==> config.mk <==
export PLATFORM = asap7
export DESIGN_NAME = key_entry_ctrl
export DESIGN_NICKNAME = d
export VERILOG_FILES = /design/src/rtl/key_entry_ctrl.sv
export SDC_FILE = /design/constraint.sdc
export NUM_CORES = 1
export LEC_CHECK = 0
export BUFFER_PORTS_ARGS = -buffer_cell BUFx3_ASAP7_75t_R
export CAP_MARGIN = 5
export CORE_MARGIN = 1.5
export CORE_UTILIZATION = 40
export CORNER = BC
export DETAILED_ROUTE_END_ITERATION = 7
export GPL_TIMING_DRIVEN = 0
export HOLD_SLACK_MARGIN = 3.0
export PLACE_DENSITY = 0.7
export SLEW_MARGIN = 20
export SYNTH_ARGS = -nofsm -noshare
export SYNTH_HDL_FRONTEND = slang
export SYNTH_SLANG_ARGS = --single-unit
export TNS_END_PERCENT = 50
==> constraint.sdc <==
# times in ps, capacitances in fF
create_clock -name CLK -period 330 [get_ports CLK]
set_clock_uncertainty 20 [all_clocks]
set_input_delay 33 -clock CLK [delete_from_list [all_inputs] [get_ports CLK]]
set_output_delay 33 -clock CLK [all_outputs]
set_load 0.5 [all_outputs]
==> src/rtl/key_entry_ctrl.sv <==
//------------------------------------------------------------------------------
// Module      : key_entry_ctrl
// Description : Debounces keypad scanner strobes and turns them into BCD digit
//               entry, operator events with a latched operand, and clear.
// Revision    : 1.0 - initial release
//------------------------------------------------------------------------------
`timescale 1ns/1ps
`default_nettype none

module key_entry_ctrl #(
  parameter int DIGITS          = 4,
  parameter int DEBOUNCE_CYCLES = 16
) (
  input  logic                         CLK,
  input  logic                         RESET,
  input  logic                         KeyRead,
  input  logic [3:0]                   BCDKey,
  input  logic                         accept_en,
  output logic [4*DIGITS-1:0]          entry,
  output logic [$clog2(DIGITS+1)-1:0]  digit_count,
  output logic                         key_valid,
  output logic                         op_valid,
  output logic [2:0]                   op_code,
  output logic [4*DIGITS-1:0]          op_operand,
  output logic                         clear_pulse,
  output logic                         overflow
);

  localparam int c_CNT_W = $clog2(DEBOUNCE_CYCLES);
  localparam int c_DC_W  = $clog2(DIGITS+1);
  localparam logic [c_CNT_W-1:0] c_CNT_TERM = c_CNT_W'(DEBOUNCE_CYCLES-1);
  localparam logic [c_DC_W-1:0]  c_DC_FULL  = c_DC_W'(DIGITS);

  typedef enum logic [1:0] {
    S_IDLE     = 2'd0,
    S_DB_PRESS = 2'd1,
    S_HELD     = 2'd2,
    S_DB_REL   = 2'd3
  } state_t;

  state_t               r_state, w_state_nxt;
  logic [c_CNT_W-1:0]   r_cnt, w_cnt_nxt;
  logic [3:0]           r_key_cap, w_key_cap_nxt;
  logic                 w_accept;
  logic                 r_kr_meta, r_kr_s;
  logic [3:0]           r_code_meta, r_code_s;
  logic [4*DIGITS-1:0]  w_entry_shift;

  always_ff @(posedge CLK or negedge RESET) begin
    if (!RESET) begin
      r_kr_meta   <= 1'b0;
      r_kr_s      <= 1'b0;
      r_code_meta <= 4'd0;
      r_code_s    <= 4'd0;
    end else begin
      r_kr_meta   <= KeyRead;
      r_kr_s      <= r_kr_meta;
      r_code_meta <= BCDKey;
      r_code_s    <= r_code_meta;
    end
  end

  // Starting in DB_REL means a key already down at reset must be released first.
  always_ff @(posedge CLK or negedge RESET) begin
    if (!RESET) begin
      r_state   <= S_DB_REL;
      r_cnt     <= '0;
      r_key_cap <= 4'd0;
    end else begin
      r_state   <= w_state_nxt;
      r_cnt     <= w_cnt_nxt;
      r_key_cap <= w_key_cap_nxt;
    end
  end

  always_comb begin
    w_state_nxt   = r_state;
    w_cnt_nxt     = r_cnt;
    w_key_cap_nxt = r_key_cap;
    w_accept      = 1'b0;
    case (r_state)
      S_IDLE: begin
        if (r_kr_s && accept_en) begin
          w_key_cap_nxt = r_code_s;
          w_cnt_nxt     = '0;
          w_state_nxt   = S_DB_PRESS;
        end
      end
      S_DB_PRESS: begin
        if (!r_kr_s || (r_code_s != r_key_cap)) begin
          w_cnt_nxt   = '0;
          w_state_nxt = S_IDLE;
        end else if (r_cnt == c_CNT_TERM) begin
          w_accept    = 1'b1;
          w_state_nxt = S_HELD;
        end else begin
          w_cnt_nxt = r_cnt + 1'b1;
        end
      end
      S_HELD: begin
        if (!r_kr_s) begin
          w_cnt_nxt   = '0;
          w_state_nxt = S_DB_REL;
        end
      end
      S_DB_REL: begin
        if (r_kr_s) begin
          w_state_nxt = S_HELD;
        end else if (r_cnt == c_CNT_TERM) begin
          w_state_nxt = S_IDLE;
        end else begin
          w_cnt_nxt = r_cnt + 1'b1;
        end
      end
      default: w_state_nxt = S_IDLE;
    endcase
  end

  generate
    if (DIGITS > 1) begin : g_shift_multi
      assign w_entry_shift = {entry[4*DIGITS-5:0], r_key_cap};
    end else begin : g_shift_single
      assign w_entry_shift = r_key_cap;
    end
  endgenerate

  always_ff @(posedge CLK or negedge RESET) begin
    if (!RESET) begin
      entry       <= '0;
      digit_count <= '0;
      key_valid   <= 1'b0;
      op_valid    <= 1'b0;
      op_code     <= 3'd0;
      op_operand  <= '0;
      clear_pulse <= 1'b0;
      overflow    <= 1'b0;
    end else begin
      key_valid   <= 1'b0;
      op_valid    <= 1'b0;
      clear_pulse <= 1'b0;
      if (w_accept) begin
        key_valid <= 1'b1;
        if (r_key_cap <= 4'd9) begin
          if (digit_count == c_DC_FULL) begin
            overflow <= 1'b1;
          end else if (!((r_key_cap == 4'd0) && (digit_count == '0))) begin
            entry       <= w_entry_shift;
            digit_count <= digit_count + 1'b1;
          end
        end else if (r_key_cap == 4'd15) begin
          clear_pulse <= 1'b1;
          entry       <= '0;
          digit_count <= '0;
          overflow    <= 1'b0;
        end else begin
          // Keys 10..14 have low bits 2..6, so subtracting 2 mod 8 yields 0..4.
          op_valid    <= 1'b1;
          op_code     <= r_key_cap[2:0] - 3'd2;
          op_operand  <= entry;
          entry       <= '0;
          digit_count <= '0;
          overflow    <= 1'b0;
        end
      end
    end
  end

endmodule

`default_nettype wire
---- Word level (Yosys, flattened, before mapping) ----
Index checks and enable logic that the tools add are counted.
word-level totals
  logic and storage cells ................. 80
  register bits ........................... 62
  input bits .............................. 8
operators by class
  equal/unequal tests ..................... 15
  order comparisons ....................... 1
  bitwise logic cells ..................... 2
  add/sub/neg operators ................... 3
  multiplexer cells ....................... 31
  reductions and logical operators ........ 13
operator list
  cell                                                  number
  two-way mux 16 bit                                    3
  two-way mux 4 bit                                     5
  one-hot mux 4 bit (4 select lines)                    1
  two-way mux 1 bit                                     12
  two-way mux 2 bit                                     6
  inequality test 2 bit (second input constant)         5
  two-way mux 3 bit                                     3
  AND reduction 3 bit                                   3
  equality test 4 bit (second input constant)           2
  one-hot mux 2 bit (4 select lines)                    1
  inequality test 3 bit (second input constant)         2
  adder 4 x 1 -> 4 bit (second input constant)          1
  equality test 2 bit (second input constant)           2
  <= comparator 4 bit (second input constant)           1
  zero test 4 bit                                       1
  inequality test 4 bit                                 1
  AND reduction 2 bit                                   2
  AND reduction 4 bit                                   1
  adder 3 x 1 -> 3 bit (second input constant)          1
  equality test 3 bit (second input constant)           1
  zero test 3 bit                                       1
  subtractor 3 x 2 -> 3 bit (second input constant)     1
  equality test 2 x 1 -> 1 bit (second input constant)  1
  logical AND 1 bit                                     2
  5 further kinds                                       6

---- Logic depth before layout (Yosys ltp) ----
Gate-level depths: netlist of the first run.
  depth in word-level cells ............... 5
  mapped depth ............................ 8
  gate-level depth less buffers ........... 5

---- Worst setup path before layout of the first run ----
No wires, ideal clock.
  path type ............................... register to register
  from .................................... register r_key_cap[1]
  to ...................................... register digit_count[0]
  path buffers ............................ 2
  cell stages (with the launch flop) ...... 8
  library setup time ...................... 15.4 ps
  path slack .............................. 88.7 ps
  data required time ...................... 294.6 ps
  arrival time ............................ 205.9 ps
  cells stage by stage .................... DFFASRHQNx1 BUFx6f XOR2x1 OR4x1 OR4x2 BUFx3 OR4x1 OAI21x1
on the way
  word-level cells in the longest chain between the ends .. 5
  elaborated cells between the ends (all ways) .. 11
  classes of those cells .................. order compare (1); eq/ne (3); mux (3); reduce/logical (4)
ends and longest elaborated chain
  item                                                                         RTL line  text
  start, declared                                                              43        logic [3:0] r_key_cap, w_key_cap_nxt;
  start signal, assigned                                                       72        r_key_cap <= w_key_cap_nxt;
  parallel branches: the longest is 5 deep, another holds <= comparator 4 bit  n/a
  end signal, assigned                                                         148       digit_count <= digit_count + 1'b1;
  end, declared                                                                20        output logic [$clog2(DIGITS+1)-1:0] digit_count,
Parallel ways; which one is timed is not known.
A chain may end at the register's enable or synchronous reset.

---- Worst setup path after layout of the first run ----
  from .................................... register r_cnt[0]
  to ...................................... register op_operand[13]
on the way
  word-level cells in the longest chain between the ends .. 5
ends and longest elaborated chain
  item                                  RTL line  text
  start, declared                       42        logic [c_CNT_W-1:0] r_cnt, w_cnt_nxt;
  start signal, assigned                71        r_cnt <= w_cnt_nxt;
  equality test 4 bit                   93        end else if (r_cnt == c_CNT_TERM) begin
  two-way mux 1 bit                     93
  two-way mux 1 bit                     90        if (!r_kr_s || (r_code_s != r_key_cap)) begin
  two-way mux 1 bit                     81        case (r_state)
  AND reduction 3 bit (no source line)  n/a
  end signal, assigned                  159       op_operand <= entry;
  end, declared                         24        output logic [4*DIGITS-1:0] op_operand,
No other way between the ends.

==> results of run 1 <==
==> sequential cells by signal, summed over array words and instances (netlist names), 2 cells and up <==
signal	count
op_code	3
r_cnt	4
r_code_s	4
r_key_cap	4
op_operand	16
digit_count	3
r_code_meta	4
r_state	2
entry	16
==> logic make-up (layout without fill, tap and decap cells) <==
| kind of cell | after synthesis | count (layout) | synth area share |
|---|---|---|---|
| simple gates | 72 | 72 | 0.167 |
| buf+inv | 72 | 160 | 0.0912 |
| flops | 62 | 62 | 0.563 |
| compound gates | 61 | 61 | 0.162 |
| xor+xnor | 4 | 4 | 0.0157 |
| other cells | 1 | 62 | 0.00105 |
==> per-stage QoR <==
stage | instance area [µm²] | hold WS, ps | util
finish | 54.1 | 11.1 | 0.533
global route | 54.1 | 6.71 | 0.533
CTS | 54.1 | 8.96 | 0.533
detailed placement | 50.8 | 11.1 | 0.501
global placement | 50.8 | 11.0 | 0.501
floorplan | 44.4 | -12.8 | -
==> repair_timing <==
item                      in CTS  in global routing
gates resized for setup        0                  0
hold buffers                  23                  0
hold endpoints to repair      65                  0
==> report_power, final <==
part | switching, mW | internal [mW] | total, mW
registers | 0.00718 | 0.181 | 0.188
logic | 0.0452 | 0.0298 | 0.0750
clock network | 0.108 | 0.0913 | 0.199
total | 0.160 | 0.302 | 0.462
==> worst max path at each step <==
| stage | slack, ps | startpoint | end |
|---|---|---|---|
| 6_report | 72 | r_cnt[0]$_DFFE_PN0P_ | op_operand[13]$_DFFE_PN0P_ |
| 5_1_grt | 63 | r_cnt[0]$_DFFE_PN0P_ | op_operand[14]$_DFFE_PN0P_ |
| 4_1_cts | 73 | r_cnt[0]$_DFFE_PN0P_ | digit_count[0]$_DFFE_PN0P_ |
| 3_5_place_dp | 77 | r_cnt[0]$_DFFE_PN0P_ | entry[13]$_DFFE_PN0P_ |
| 3_3_place_gp | 78 | r_cnt[0]$_DFFE_PN0P_ | entry[13]$_DFFE_PN0P_ |
| 2_1_floorplan | 89 | r_key_cap[1]$_DFFE_PN0P_ | digit_count[0]$_DFFE_PN0P_ |
==> routing by layer <==
layer / vias up / track usage / routed length, µm
M1: 1107 / - / -
M2: 1541 / 0.129 / 303
M7: - / 0 / 0
M4: 37 / 0.0253 / 68
M5: 0 / 0.0189 / 22
M6: 0 / 0 / 0
M3: 150 / 0.103 / 366
==> Yosys cell counts <==
master / number / area [µm²]
DFFASRHQNx1_ASAP7_75t_R: 62 / 23.5
INVx1_ASAP7_75t_R: 58 / 2.54
NAND2x1_ASAP7_75t_R: 24 / 2.10
OA21x2_ASAP7_75t_R: 24 / 2.45
OAI21x1_ASAP7_75t_R: 20 / 2.33
OR4x1_ASAP7_75t_R: 20 / 2.04
BUFx2_ASAP7_75t_R: 7 / 0.510
AND3x1_ASAP7_75t_R: 6 / 0.525
AOI21x1_ASAP7_75t_R: 6 / 0.700
AO21x1_ASAP7_75t_R: 5 / 0.437
OR3x1_ASAP7_75t_R: 5 / 0.437
BUFx3_ASAP7_75t_R: 4 / 0.350
AND4x1_ASAP7_75t_R: 3 / 0.306
NOR2x1_ASAP7_75t_R: 3 / 0.262
OR2x2_ASAP7_75t_R: 3 / 0.262
OR5x1_ASAP7_75t_R: 3 / 0.350
AO22x1_ASAP7_75t_R: 2 / 0.262
BUFx6f_ASAP7_75t_R: 2 / 0.292
NOR3x1_ASAP7_75t_R: 2 / 0.321
XNOR2x2_ASAP7_75t_R: 2 / 0.321
AND2x2_ASAP7_75t_R: 1 / 0.0875
AOI211x1_ASAP7_75t_R: 1 / 0.175
AOI22x1_ASAP7_75t_R: 1 / 0.146
BUFx4f_ASAP7_75t_R: 1 / 0.117
NOR2x2_ASAP7_75t_R: 1 / 0.146
OA211x2_ASAP7_75t_R: 1 / 0.117
OA22x2_ASAP7_75t_R: 1 / 0.146
OR4x2_ASAP7_75t_R: 1 / 0.117
TIEHIx1_ASAP7_75t_R: 1 / 0.0437
XOR2x1_ASAP7_75t_R: 1 / 0.175
XOR2x2_ASAP7_75t_R: 1 / 0.160
==> area by class of cell <==
cell class	instances	area [µm²]
tap	74	2.16
tie	62	2.71
timing repair buffer	72	5.96
buffer	14	1.27
inverter	58	2.54
sequential	62	23.5
multi-input combinational	137	14.4
fill	548	47.3
clock inverter	4	0.335
clock buffer	12	1.24
==> worst max-delay path, cell delays in order, from the launching register on <==
cell	delay, ps
DFFASRHQNx1_ASAP7_75t_R	55
OR2x2_ASAP7_75t_R	29
OR3x1_ASAP7_75t_R	35
OR5x1_ASAP7_75t_R	34
BUFx3_ASAP7_75t_R	20
BUFx3_ASAP7_75t_R	23
NAND2x1_ASAP7_75t_R	10
OA21x2_ASAP7_75t_R	17
==> results_tabular.tex, run 1 <==
\begin{tabular}{lr}
\hline
Metric & Value \\
\hline
\multicolumn{2}{l}{\textbf{Setup path}} \\
\quad Critical Setup Path Class & reg2reg \\
\quad Reg2Reg Depth & 7 \\
\quad Endpoint type of the worst setup path & register \\
\quad Endpoint of the lowest-slack register-to-register path & op\_operand[13]\$\_DFFE\_PN0P\_ \\
\quad Largest fanout on the critical path & 10 \\
\quad Worst endpoint required time & 342 ps \\
\quad Kind of start point of the critical path & register \\
\quad Flop-to-flop setup slack & between 70 and 80 ps \\
\quad Arrival @ worst endpoint & 270 ps \\
\quad Launch instance of the worst register-to-register path & r\_cnt[0]\$\_DFFE\_PN0P\_ \\
\multicolumn{2}{l}{\textbf{STA}} \\
\quad Share of the cycle needed by the critical path after routing & 0.783 \\
\quad Total setup violations reported at the end of the flow & 0 \\
\quad Measured slew at the worst slew-check pin & 133 ps \\
\quad Final Max Tran Viols & 0 \\
\quad Peak Freq & 3.87 GHz \\
\quad Clock period minus final worst setup slack & 258 ps \\
\quad Unrepaired setup endpoints after global routing & false \\
\quad Summed negative setup slack over all endpoints & 0 ps \\
\quad Final critical-path setup slack & 71.5 ps \\
\quad Hold violation count in the final report & 0 \\
\quad Rel. slew slack & 0.585 \\
\multicolumn{2}{l}{\textbf{CTS}} \\
\quad H-tree depth & 3 \\
\quad Clock tree sinks & just over 60 \\
\quad CTS tree & built \\
\quad Buffer depth of the longest clock path & 2 \\
\quad Clock network latency to the later pin of the worst-skew pair & 45 ps \\
\quad Clock buffers created by TritonCTS & 9 \\
\quad Post-CTS setup-driven buffer insertion count & 0 \\
\quad Clock transition time at the flip-flop clock pins of the worst setup and hold paths & around 24 ps \\
\quad CTS root buf & BUFx2\_ASAP7\_75t\_R \\
\multicolumn{2}{l}{\textbf{Synth}} \\
\quad Unique cell type count in the Yosys netlist & 31 \\
\quad Netlist area before placement & 41.7 µm² \\
\quad Average instance area after synthesis & 0.153 µm² \\
\quad Post-Synthesis Cells & 272 \\
\quad Register area share after synthesis & 0.563 \\
\quad Yosys warnings & 1 \\
\quad Register bit count reported by yosys & 62 \\
\multicolumn{2}{l}{\textbf{Global route}} \\
\quad Sum of overflow across all layers after global routing & 0 \\
\quad Global-route usage over all layers & 0.0560 \\
\quad Number of global-route vias before repair & 2686 \\
\quad First-pass GRT wire length & 1.28 mm \\
\quad Maximum number of pins on one net before global-route repair & 61 \\
\multicolumn{2}{l}{\textbf{Finish}} \\
\quad Diodes inserted & 0 \\
\quad Total number of nets in the final design & around 420 \\
\quad Synthesis-to-finish area growth & 29.6\% \\
\quad Number of standard cells in the layout, taps in and fillers out & between 400 and 500 \\
\quad Share of final-layout standard cells stronger than drive strength 1 & 0.325 \\
\quad Commonest cells after routing, fill and taps aside & DFFASRHQNx1\_ASAP7\_75t\_R, TIEHIx1\_ASAP7\_75t\_R, INVx1\_ASAP7\_75t\_R \\
\multicolumn{2}{l}{\textbf{Job}} \\
\quad Number of maximum-capacitance constraint violations & 0 \\
\multicolumn{2}{l}{\textbf{Placement}} \\
\quad Weighted congestion reported at the end of routability-driven placement & 0.521 \\
\quad Setup WS pre-CTS & 77.0 ps \\
\quad Post-DP HPWL & 549 µm \\
\quad IO Port Bufs & just under 50 \\
\quad Placed cells & 456 \\
\multicolumn{2}{l}{\textbf{Floorplanning}} \\
\quad Row count & 37 \\
\quad Core footprint & 101 µm² \\
\quad Vert. Die Dim & 13.2 µm \\
\quad Initial cell density of the core & 0.411 \\
\quad Die ar. & 175 µm² \\
\quad X dimension of the die & 13.2 µm \\
\quad IO Pins & 50 \\
\multicolumn{2}{l}{\textbf{Drt}} \\
\quad Total number of vias & 2835 \\
\quad Final antenna-violating net count & 0 \\
\quad DR pass1 iterations & 4 \\
\quad Vias/cell & 5.73 \\
\quad Detailed Route WL & 761 µm \\
\quad DRC marker count from the first detailed-route iteration & 62 \\
\quad Remaining DRCs & 0 \\
\quad Average routed wire per standard cell & 1.54 µm \\
\multicolumn{2}{l}{\textbf{Pwr}} \\
\quad Worst vdd rail ir drop & around 2.8 mV \\
\quad Leak Pwr & 26.4 nW \\
\quad Final Total Pwr & 462 µW \\
\quad Power per Cell Area & 8540 nW/µm² \\
\multicolumn{2}{l}{\textbf{Min path}} \\
\quad Worst min-delay path endpoint & r\_kr\_s\$\_DFF\_PN0\_ \\
\quad Number of instances on the worst hold path & 1 \\
\quad Class of the worst hold path & reg2reg \\
\quad Hold\_sp & r\_kr\_meta\$\_DFF\_PN0\_ \\
\multicolumn{2}{l}{\textbf{Status}} \\
\quad Result of the run & finished, final reports clean \\
\hline
\end{tabular}
Note: power is estimated with default switching activity, not from simulation.
==> run 2: changes to the inputs <==
==> constraint.sdc (replaced) <==
# times in ps, capacitances in fF
create_clock -name CLK -period 240 [get_ports CLK]
set_clock_uncertainty 20 [all_clocks]
set_input_delay 24 -clock CLK [delete_from_list [all_inputs] [get_ports CLK]]
set_output_delay 24 -clock CLK [all_outputs]
set_load 0.5 [all_outputs]
==> run 2 against run 1 <==
Compared with the run above: the flow now finishes with violations (setup timing); non-clock buffer count up 25; maximum frequency rose by 4.9%; critical path depth is the same; via count is 5.1% higher; die area unchanged; wire length is 4.7% higher; first-iteration DRC count rose by 16%; clock-buffer cell count unchanged; final cell count increased by 5.1%; sequential share of layout area down 2.1 points; clock power up 38%; largest cell class unchanged.
==> results_tabular.tex, run 2 (synthesis gave the netlist of run 1 again) <==
\begin{tabular}{lr}
\hline
Metric & Value \\
\hline
\multicolumn{2}{l}{\textbf{Status}} \\
\quad Violated checks & setup timing \\
\quad Result of the run & finished, violations left \\
\multicolumn{2}{l}{\textbf{Drt}} \\
\quad Vias/cell & $\sim$5.7 \\
\quad M3 routed WL & 384 µm \\
\quad DR pass1 iterations & 2 \\
\quad DRC marker count from the first detailed-route iteration & between 70 and 80 \\
\quad Final antenna-violating net count & 0 \\
\quad Total number of vias & 2980 \\
\quad Average routed wire per standard cell & $\sim$1.5 µm \\
\quad DRT M2 WL & between 300 and 400 µm \\
\quad Uppermost layer routed & M5 \\
\quad Detailed Route WL & 797 µm \\
\quad Remaining DRCs & 0 \\
\quad Wire length on M4 & approximately 73 µm \\
\multicolumn{2}{l}{\textbf{Job}} \\
\quad Number of maximum-capacitance constraint violations & 0 \\
\multicolumn{2}{l}{\textbf{Setup path}} \\
\quad Slowest-stage cell, CP & OR4x2\_ASAP7\_75t\_R \\
\quad Kind of start point of the critical path & register \\
\quad Cell Chain, Critical Path & BUFx6f > XOR2x1 > OR4x1 > OR4x2 > BUFx6f > OR4x1 > OAI21x1 \\
\quad Critical Setup Path Class & reg2reg \\
\quad Endpoint type of the worst setup path & register \\
\quad Delay of the slowest cell on the worst path & 46 ps \\
\quad Arrival @ worst endpoint & 258 ps \\
\quad Largest fanout on the critical path & 8 \\
\quad Worst endpoint required time & 252 ps \\
\multicolumn{2}{l}{\textbf{Pwr}} \\
\quad Final Total Pwr & 651 µW \\
\quad Worst vdd rail ir drop & $\sim$3.2 mV \\
\quad Power per Cell Area & between 10000 and 15000 nW/µm² \\
\quad Leak Pwr & just over 30 nW \\
\multicolumn{2}{l}{\textbf{STA}} \\
\quad Rel. slew slack & 0.401 \\
\quad Hold violation count in the final report & 0 \\
\quad Final Max Tran Viols & 0 \\
\quad Clock period minus final worst setup slack & $\sim$250 ps \\
\quad Total setup violations reported at the end of the flow & 18 \\
\quad Measured slew at the worst slew-check pin & roughly 190 ps \\
\quad Peak Freq & 4.06 GHz \\
\quad Share of the cycle needed by the critical path after routing & 1.03 \\
\quad Final critical-path setup slack & -6.41 ps \\
\quad Unrepaired setup endpoints after global routing & true \\
\multicolumn{2}{l}{\textbf{Min path}} \\
\quad Class of the worst hold path & reg2reg \\
\multicolumn{2}{l}{\textbf{Floorplanning}} \\
\quad Initial cell density of the core & 0.411 \\
\quad Die ar. & about 170 µm² \\
\quad Core footprint & 101 µm² \\
\quad IO Pins & 50 \\
\quad X dimension of the die & 13.2 µm \\
\quad Vert. Die Dim & about 13 µm \\
\quad Row count & 37 \\
\multicolumn{2}{l}{\textbf{CTS}} \\
\quad H-tree depth & 3 \\
\quad Buffer depth of the longest clock path & 2 \\
\quad Clock tree sinks & 62 \\
\quad CTS tree & built \\
\quad CTS root buf & BUFx2\_ASAP7\_75t\_R \\
\quad Clock buffers created by TritonCTS & 9 \\
\quad Clock network latency to the later pin of the worst-skew pair & around 46 ps \\
\quad Clock transition time at the flip-flop clock pins of the worst setup and hold paths & 24 ps \\
\multicolumn{2}{l}{\textbf{Global route}} \\
\quad Sum of overflow across all layers after global routing & 0 \\
\quad Maximum number of pins on one net before global-route repair & 61 \\
\quad First-pass GRT wire length & between 1 and 1.5 mm \\
\quad Number of global-route vias before repair & between 2000 and 3000 \\
\quad Global-route usage over all layers & 0.0579 \\
\multicolumn{2}{l}{\textbf{Finish}} \\
\quad \# fillers & 529 \\
\quad Diodes inserted & 0 \\
\quad Commonest cells after routing, fill and taps aside & DFFASRHQNx1\_ASAP7\_75t\_R, TIEHIx1\_ASAP7\_75t\_R, BUFx3\_ASAP7\_75t\_R \\
\quad Total number of nets in the final design & about 450 \\
\quad Biggest regs & entry (16), op\_operand (16) \\
\quad Synthesis-to-finish area growth & 36.1\% \\
\quad Register area & 23.5 µm² \\
\quad Area taken by multi-input logic gates & 14.4 µm² \\
\quad Share of final-layout standard cells stronger than drive strength 1 & 0.365 \\
\multicolumn{2}{l}{\textbf{Placement}} \\
\quad Weighted congestion reported at the end of routability-driven placement & 0.524 \\
\quad Post-DP HPWL & approximately 550 µm \\
\quad Setup WS pre-CTS & -12.7 ps \\
\quad IO Port Bufs & 49 \\
\hline
\end{tabular}
==> run 2: cell count changes in the layout (fill, tap and decap cells not counted), sizes merged <==
cell | before | now
BUF | 98 | 123
==> run 2: through the flow <==
stage / utilization / cells / cell area, µm² / TNS (ps) / hold slack (ps)
floorplan: - / 333 / 44.4 / 0 / -21.8
global placement: 0.502 / 456 / 50.9 / -255 / 4.22
detailed placement: 0.502 / 456 / 50.9 / -313 / 4.25
CTS: 0.554 / 514 / 56.2 / -117 / 3.26
global route: 0.560 / 520 / 56.8 / -205 / 10.3
finish: 0.560 / 520 / 56.8 / -57.3 / 11.2
==> run 2: per-layer routing <==
metal	vias to the layer above	global-route usage
M7	-	0
M6	0	0
M5	0	0.0221
M4	33	0.0260
M3	143	0.108
M2	1647	0.130
M1	1157	-
==> run 2: where the power goes <==
group	internal (mW)	switching, mW	leakage [nW]
Sequential	0.248	0.00859	6.47
Combinational	0.0524	0.0672	22.6
Clock	0.126	0.149	1.17
Total	0.426	0.225	30.3
==> run 2: timing repair <==
item / CTS / global route
endpoints found under the setup margin: 34 / 37
cloned: 3 / 0
pin swaps: 9 / 13
resized for setup: 14 / 3
setup buffers: 7 / 5
hold endpoints to repair: 72 / 2
hold buffers: 32 / 1
==> run 2: final timing paths <==
check                                    startpoint                    endpoint  slack [ps]  cells past startpoint
max                        r_key_cap[1]$_DFFE_PN0P_        entry[1]$_DFFE_PN0P_          -6                      7
min                             r_kr_meta$_DFF_PN0_            r_kr_s$_DFF_PN0_          11                      1
max reg2reg                r_key_cap[1]$_DFFE_PN0P_        entry[1]$_DFFE_PN0P_          -6                      7
min reg2reg                     r_kr_meta$_DFF_PN0_            r_kr_s$_DFF_PN0_          11                      1
max in group asynchronous                     RESET  op_operand[13]$_DFFE_PN0P_          98                      7
min in group asynchronous                     RESET      r_state[0]$_DFFE_PN1P_          17                      7
==> run 2: worst max-delay path, delay by kind of cell, from the launching register on <==
kind	cells	cell delay [ps]
buf+inv	2	37
xor+xnor	1	17
simple gates	3	105
compound gates	1	7
flops	1	45
==> run 2: area by class of cell <==
class / count / share of cell area
repair buffers: 97 / 0.146
clock buffers: 12 / 0.0218
multi-input cells: 137 / 0.253
well taps: 74 / 0.0380
tie cells: 62 / 0.0477
clock inverters: 4 / 0.00590
plain buffers: 14 / 0.0287
flip-flops and latches: 62 / 0.414
inverters: 58 / 0.0447
==> run 3: changes to the inputs <==
--- a/config.mk
+++ b/config.mk
@@ -8,12 +8,13 @@
 export BUFFER_PORTS_ARGS = -buffer_cell BUFx3_ASAP7_75t_R
 export CAP_MARGIN = 5
 export CORE_MARGIN = 1.5
-export CORE_UTILIZATION = 40
+export CORE_UTILIZATION = 55
 export CORNER = BC
 export DETAILED_ROUTE_END_ITERATION = 7
 export GPL_TIMING_DRIVEN = 0
 export HOLD_SLACK_MARGIN = 3.0
-export PLACE_DENSITY = 0.7
+export PLACE_DENSITY = 0.79
+export SKIP_LAST_GASP = 1
 export SLEW_MARGIN = 20
 export SYNTH_ARGS = -nofsm -noshare
 export SYNTH_HDL_FRONTEND = slang
==> run 3 against run 2 <==
Compared with the run above: sequential share of layout area is 0.85 points higher; the run still ends with setup timing unresolved; worst setup slack worse by 1.0 ps; core utilization is 20 points higher; wire length is 1.3% higher.
==> results_tabular.tex, run 3 (synthesis gave the netlist of run 1 again) <==
\begin{tabular}{lr}
\hline
Metric & Value \\
\hline
\multicolumn{2}{l}{\textbf{Status}} \\
\quad Result of the run & finished, violations left \\
\quad Violated checks & setup timing \\
\multicolumn{2}{l}{\textbf{Placement}} \\
\quad Weighted congestion reported at the end of routability-driven placement & 0.513 \\
\quad Cell Area, Placed & 50.5 µm² \\
\quad Setup WS pre-CTS & -14.0 ps \\
\quad IO Port Bufs & 49 \\
\quad Post-DP HPWL & 535 µm \\
\multicolumn{2}{l}{\textbf{Setup path}} \\
\quad Endpoint type of the worst setup path & register \\
\quad Endpoint of the lowest-slack register-to-register path & entry[14]\$\_DFFE\_PN0P\_ \\
\quad Reg2Reg Depth & 7 \\
\quad Critical Setup Path Class & reg2reg \\
\quad Launch instance of the worst register-to-register path & r\_key\_cap[1]\$\_DFFE\_PN0P\_ \\
\quad Flop-to-flop setup slack & -7 ps \\
\quad Worst endpoint required time & 252 ps \\
\quad Largest fanout on the critical path & 9 \\
\quad Kind of start point of the critical path & register \\
\quad Arrival @ worst endpoint & 259 ps \\
\multicolumn{2}{l}{\textbf{Finish}} \\
\quad Synthesis-to-finish area growth & 33.4\% \\
\quad Diodes inserted & 0 \\
\quad Biggest regs & entry (16), op\_operand (16) \\
\quad Post-route cell area & 55.7 µm² \\
\quad \# fillers & 369 \\
\quad Share of final-layout standard cells stronger than drive strength 1 & 0.357 \\
\quad Total number of nets in the final design & between 400 and 500 \\
\quad Commonest cells after routing, fill and taps aside & BUFx3\_ASAP7\_75t\_R, DFFASRHQNx1\_ASAP7\_75t\_R, TIEHIx1\_ASAP7\_75t\_R \\
\multicolumn{2}{l}{\textbf{Pwr}} \\
\quad Fraction of power spent switching nets & 0.334 \\
\quad Switching power summed over all nets & roughly 220 µW \\
\quad Int Pwr & 436 µW \\
\quad Combinational group share of total power & 0.188 \\
\quad Leak Pwr & 28.9 nW \\
\quad Final Total Pwr & 656 µW \\
\quad Worst vdd rail ir drop & 2.95 mV \\
\quad Clock Power Share & 0.420 \\
\quad Sequential group share of total power & 0.392 \\
\quad Power per Cell Area & 11800 nW/µm² \\
\multicolumn{2}{l}{\textbf{STA}} \\
\quad Measured slew at the worst slew-check pin & 193 ps \\
\quad Total setup violations reported at the end of the flow & 20 \\
\quad Hold violation count in the final report & 0 \\
\quad Share of the cycle needed by the critical path after routing & 1.03 \\
\quad Final critical-path setup slack & -7.44 ps \\
\quad Final Max Tran Viols & 0 \\
\quad Peak Freq & 4.04 GHz \\
\quad Rel. slew slack & 0.397 \\
\quad Unrepaired setup endpoints after global routing & true \\
\quad Clock period minus final worst setup slack & approximately 250 ps \\
\quad Hold\_ws & just under 9 ps \\
\multicolumn{2}{l}{\textbf{Drt}} \\
\quad DR pass1 iterations & 2 \\
\quad Final antenna-violating net count & 0 \\
\quad Vias/cell & 5.97 \\
\quad Detailed Route WL & 807 µm \\
\quad Average routed wire per standard cell & 1.61 µm \\
\quad Remaining DRCs & 0 \\
\quad Total number of vias & about 3000 \\
\quad DRC marker count from the first detailed-route iteration & 91 \\
\multicolumn{2}{l}{\textbf{CTS}} \\
\quad Clock transition time at the flip-flop clock pins of the worst setup and hold paths & 23 ps \\
\quad Clock network latency to the later pin of the worst-skew pair & between 40 and 50 ps \\
\quad CTS root buf & BUFx2\_ASAP7\_75t\_R \\
\quad Clock buffers created by TritonCTS & 9 \\
\quad Buffer depth of the longest clock path & 2 \\
\quad CTS tree & built \\
\quad H-tree depth & 3 \\
\quad Clock tree sinks & 62 \\
\multicolumn{2}{l}{\textbf{Global route}} \\
\quad Maximum number of pins on one net before global-route repair & 61 \\
\quad Global-route usage over all layers & 0.0728 \\
\quad Number of global-route vias before repair & around 2800 \\
\quad Sum of overflow across all layers after global routing & 0 \\
\quad First-pass GRT wire length & 1.29 mm \\
\multicolumn{2}{l}{\textbf{Min path}} \\
\quad Class of the worst hold path & in2async \\
\multicolumn{2}{l}{\textbf{Floorplanning}} \\
\quad Row count & 31 \\
\quad IO Pins & 50 \\
\quad Initial cell density of the core & 0.573 \\
\quad Vert. Die Dim & 11.7 µm \\
\quad X dimension of the die & 11.7 µm \\
\quad Core footprint & 72.8 µm² \\
\quad Die ar. & 137 µm² \\
\multicolumn{2}{l}{\textbf{Job}} \\
\quad Number of maximum-capacitance constraint violations & 0 \\
\hline
\end{tabular}
run 3: changes by cell type in the layout (fill, tap and decap cells not counted), sizes merged:
cell  before  now
INV       62   60
BUF      123  119
run 3: metrics by stage:
| stage | utilization | instances | setup TNS, ps |
|---|---|---|---|
| after floorplan | - | 333 | 0 |
| after global placement | 0.694 | 444 | -246 |
| after detailed placement | 0.694 | 444 | -343 |
| after CTS | 0.759 | 497 | -126 |
| after global routing | 0.765 | 502 | -194 |
| final | 0.765 | 502 | -104 |
run 3: layout make-up:
cell class	instances	area, µm²	share of cell area
clock inverters	2	0.160	0.00288
repair buffers	92	7.58	0.136
well taps	62	1.81	0.0325
clock buffers	13	1.37	0.0246
plain buffers	14	1.60	0.0288
tie cells	62	2.71	0.0487
inverters	58	2.54	0.0456
multi-input cells	137	14.4	0.259
flip-flops and latches	62	23.5	0.422
run 3: what timing repair did:
item	4_1_cts	5_1_grt
cloned	1	0
hold endpoints to repair	67	1
resized for setup	7	2
hold buffers	31	1
pin swaps	3	3
endpoints found under the setup margin	36	37
setup buffers	6	4
run 3: worst max-delay path, stage by stage, from the launching register on:
cell	delay, ps
DFFASRHQNx1_ASAP7_75t_R	46
BUFx6f_ASAP7_75t_R	17
XOR2x1_ASAP7_75t_R	17
OR4x1_ASAP7_75t_R	31
OR4x2_ASAP7_75t_R	44
BUFx6f_ASAP7_75t_R	20
OR4x1_ASAP7_75t_R	28
OAI21x1_ASAP7_75t_R	7
run 3: worst max-delay path by stage:
stage                                 end  depth (start not counted)                startpoint
2_1_floorplan        overflow$_DFFE_PN0P_                          6      r_cnt[0]$_DFFE_PN0P_
3_3_place_gp        entry[14]$_DFFE_PN0P_                          6      r_cnt[0]$_DFFE_PN0P_
3_5_place_dp        entry[14]$_DFFE_PN0P_                          6      r_cnt[0]$_DFFE_PN0P_
4_1_cts        digit_count[0]$_DFFE_PN0P_                          7  r_key_cap[1]$_DFFE_PN0P_
5_1_grt        digit_count[0]$_DFFE_PN0P_                          7  r_key_cap[1]$_DFFE_PN0P_
6_report            entry[14]$_DFFE_PN0P_                          7  r_key_cap[1]$_DFFE_PN0P_
run 3: metal layers:
layer	wire length, µm	share of wire	up-vias	GRT usage
M7	0	0	-	0
M5	21	0.026	0	0.0259
M4	76	0.094	32	0.0248
M1	-	-	1146	-
M6	0	0	0	0
M2	308	0.38	1641	0.161
M3	400	0.50	177	0.145
run 3: power groups by stage:
stage	Clock, mW	Combinational, mW	Sequential (mW)
after floorplan	0	0.0771	0.265
after global placement	0	0.0936	0.266
after detailed placement	0	0.0945	0.266
after CTS	0.275	0.112	0.257
after global routing	0.287	0.128	0.258
final	0.275	0.123	0.257
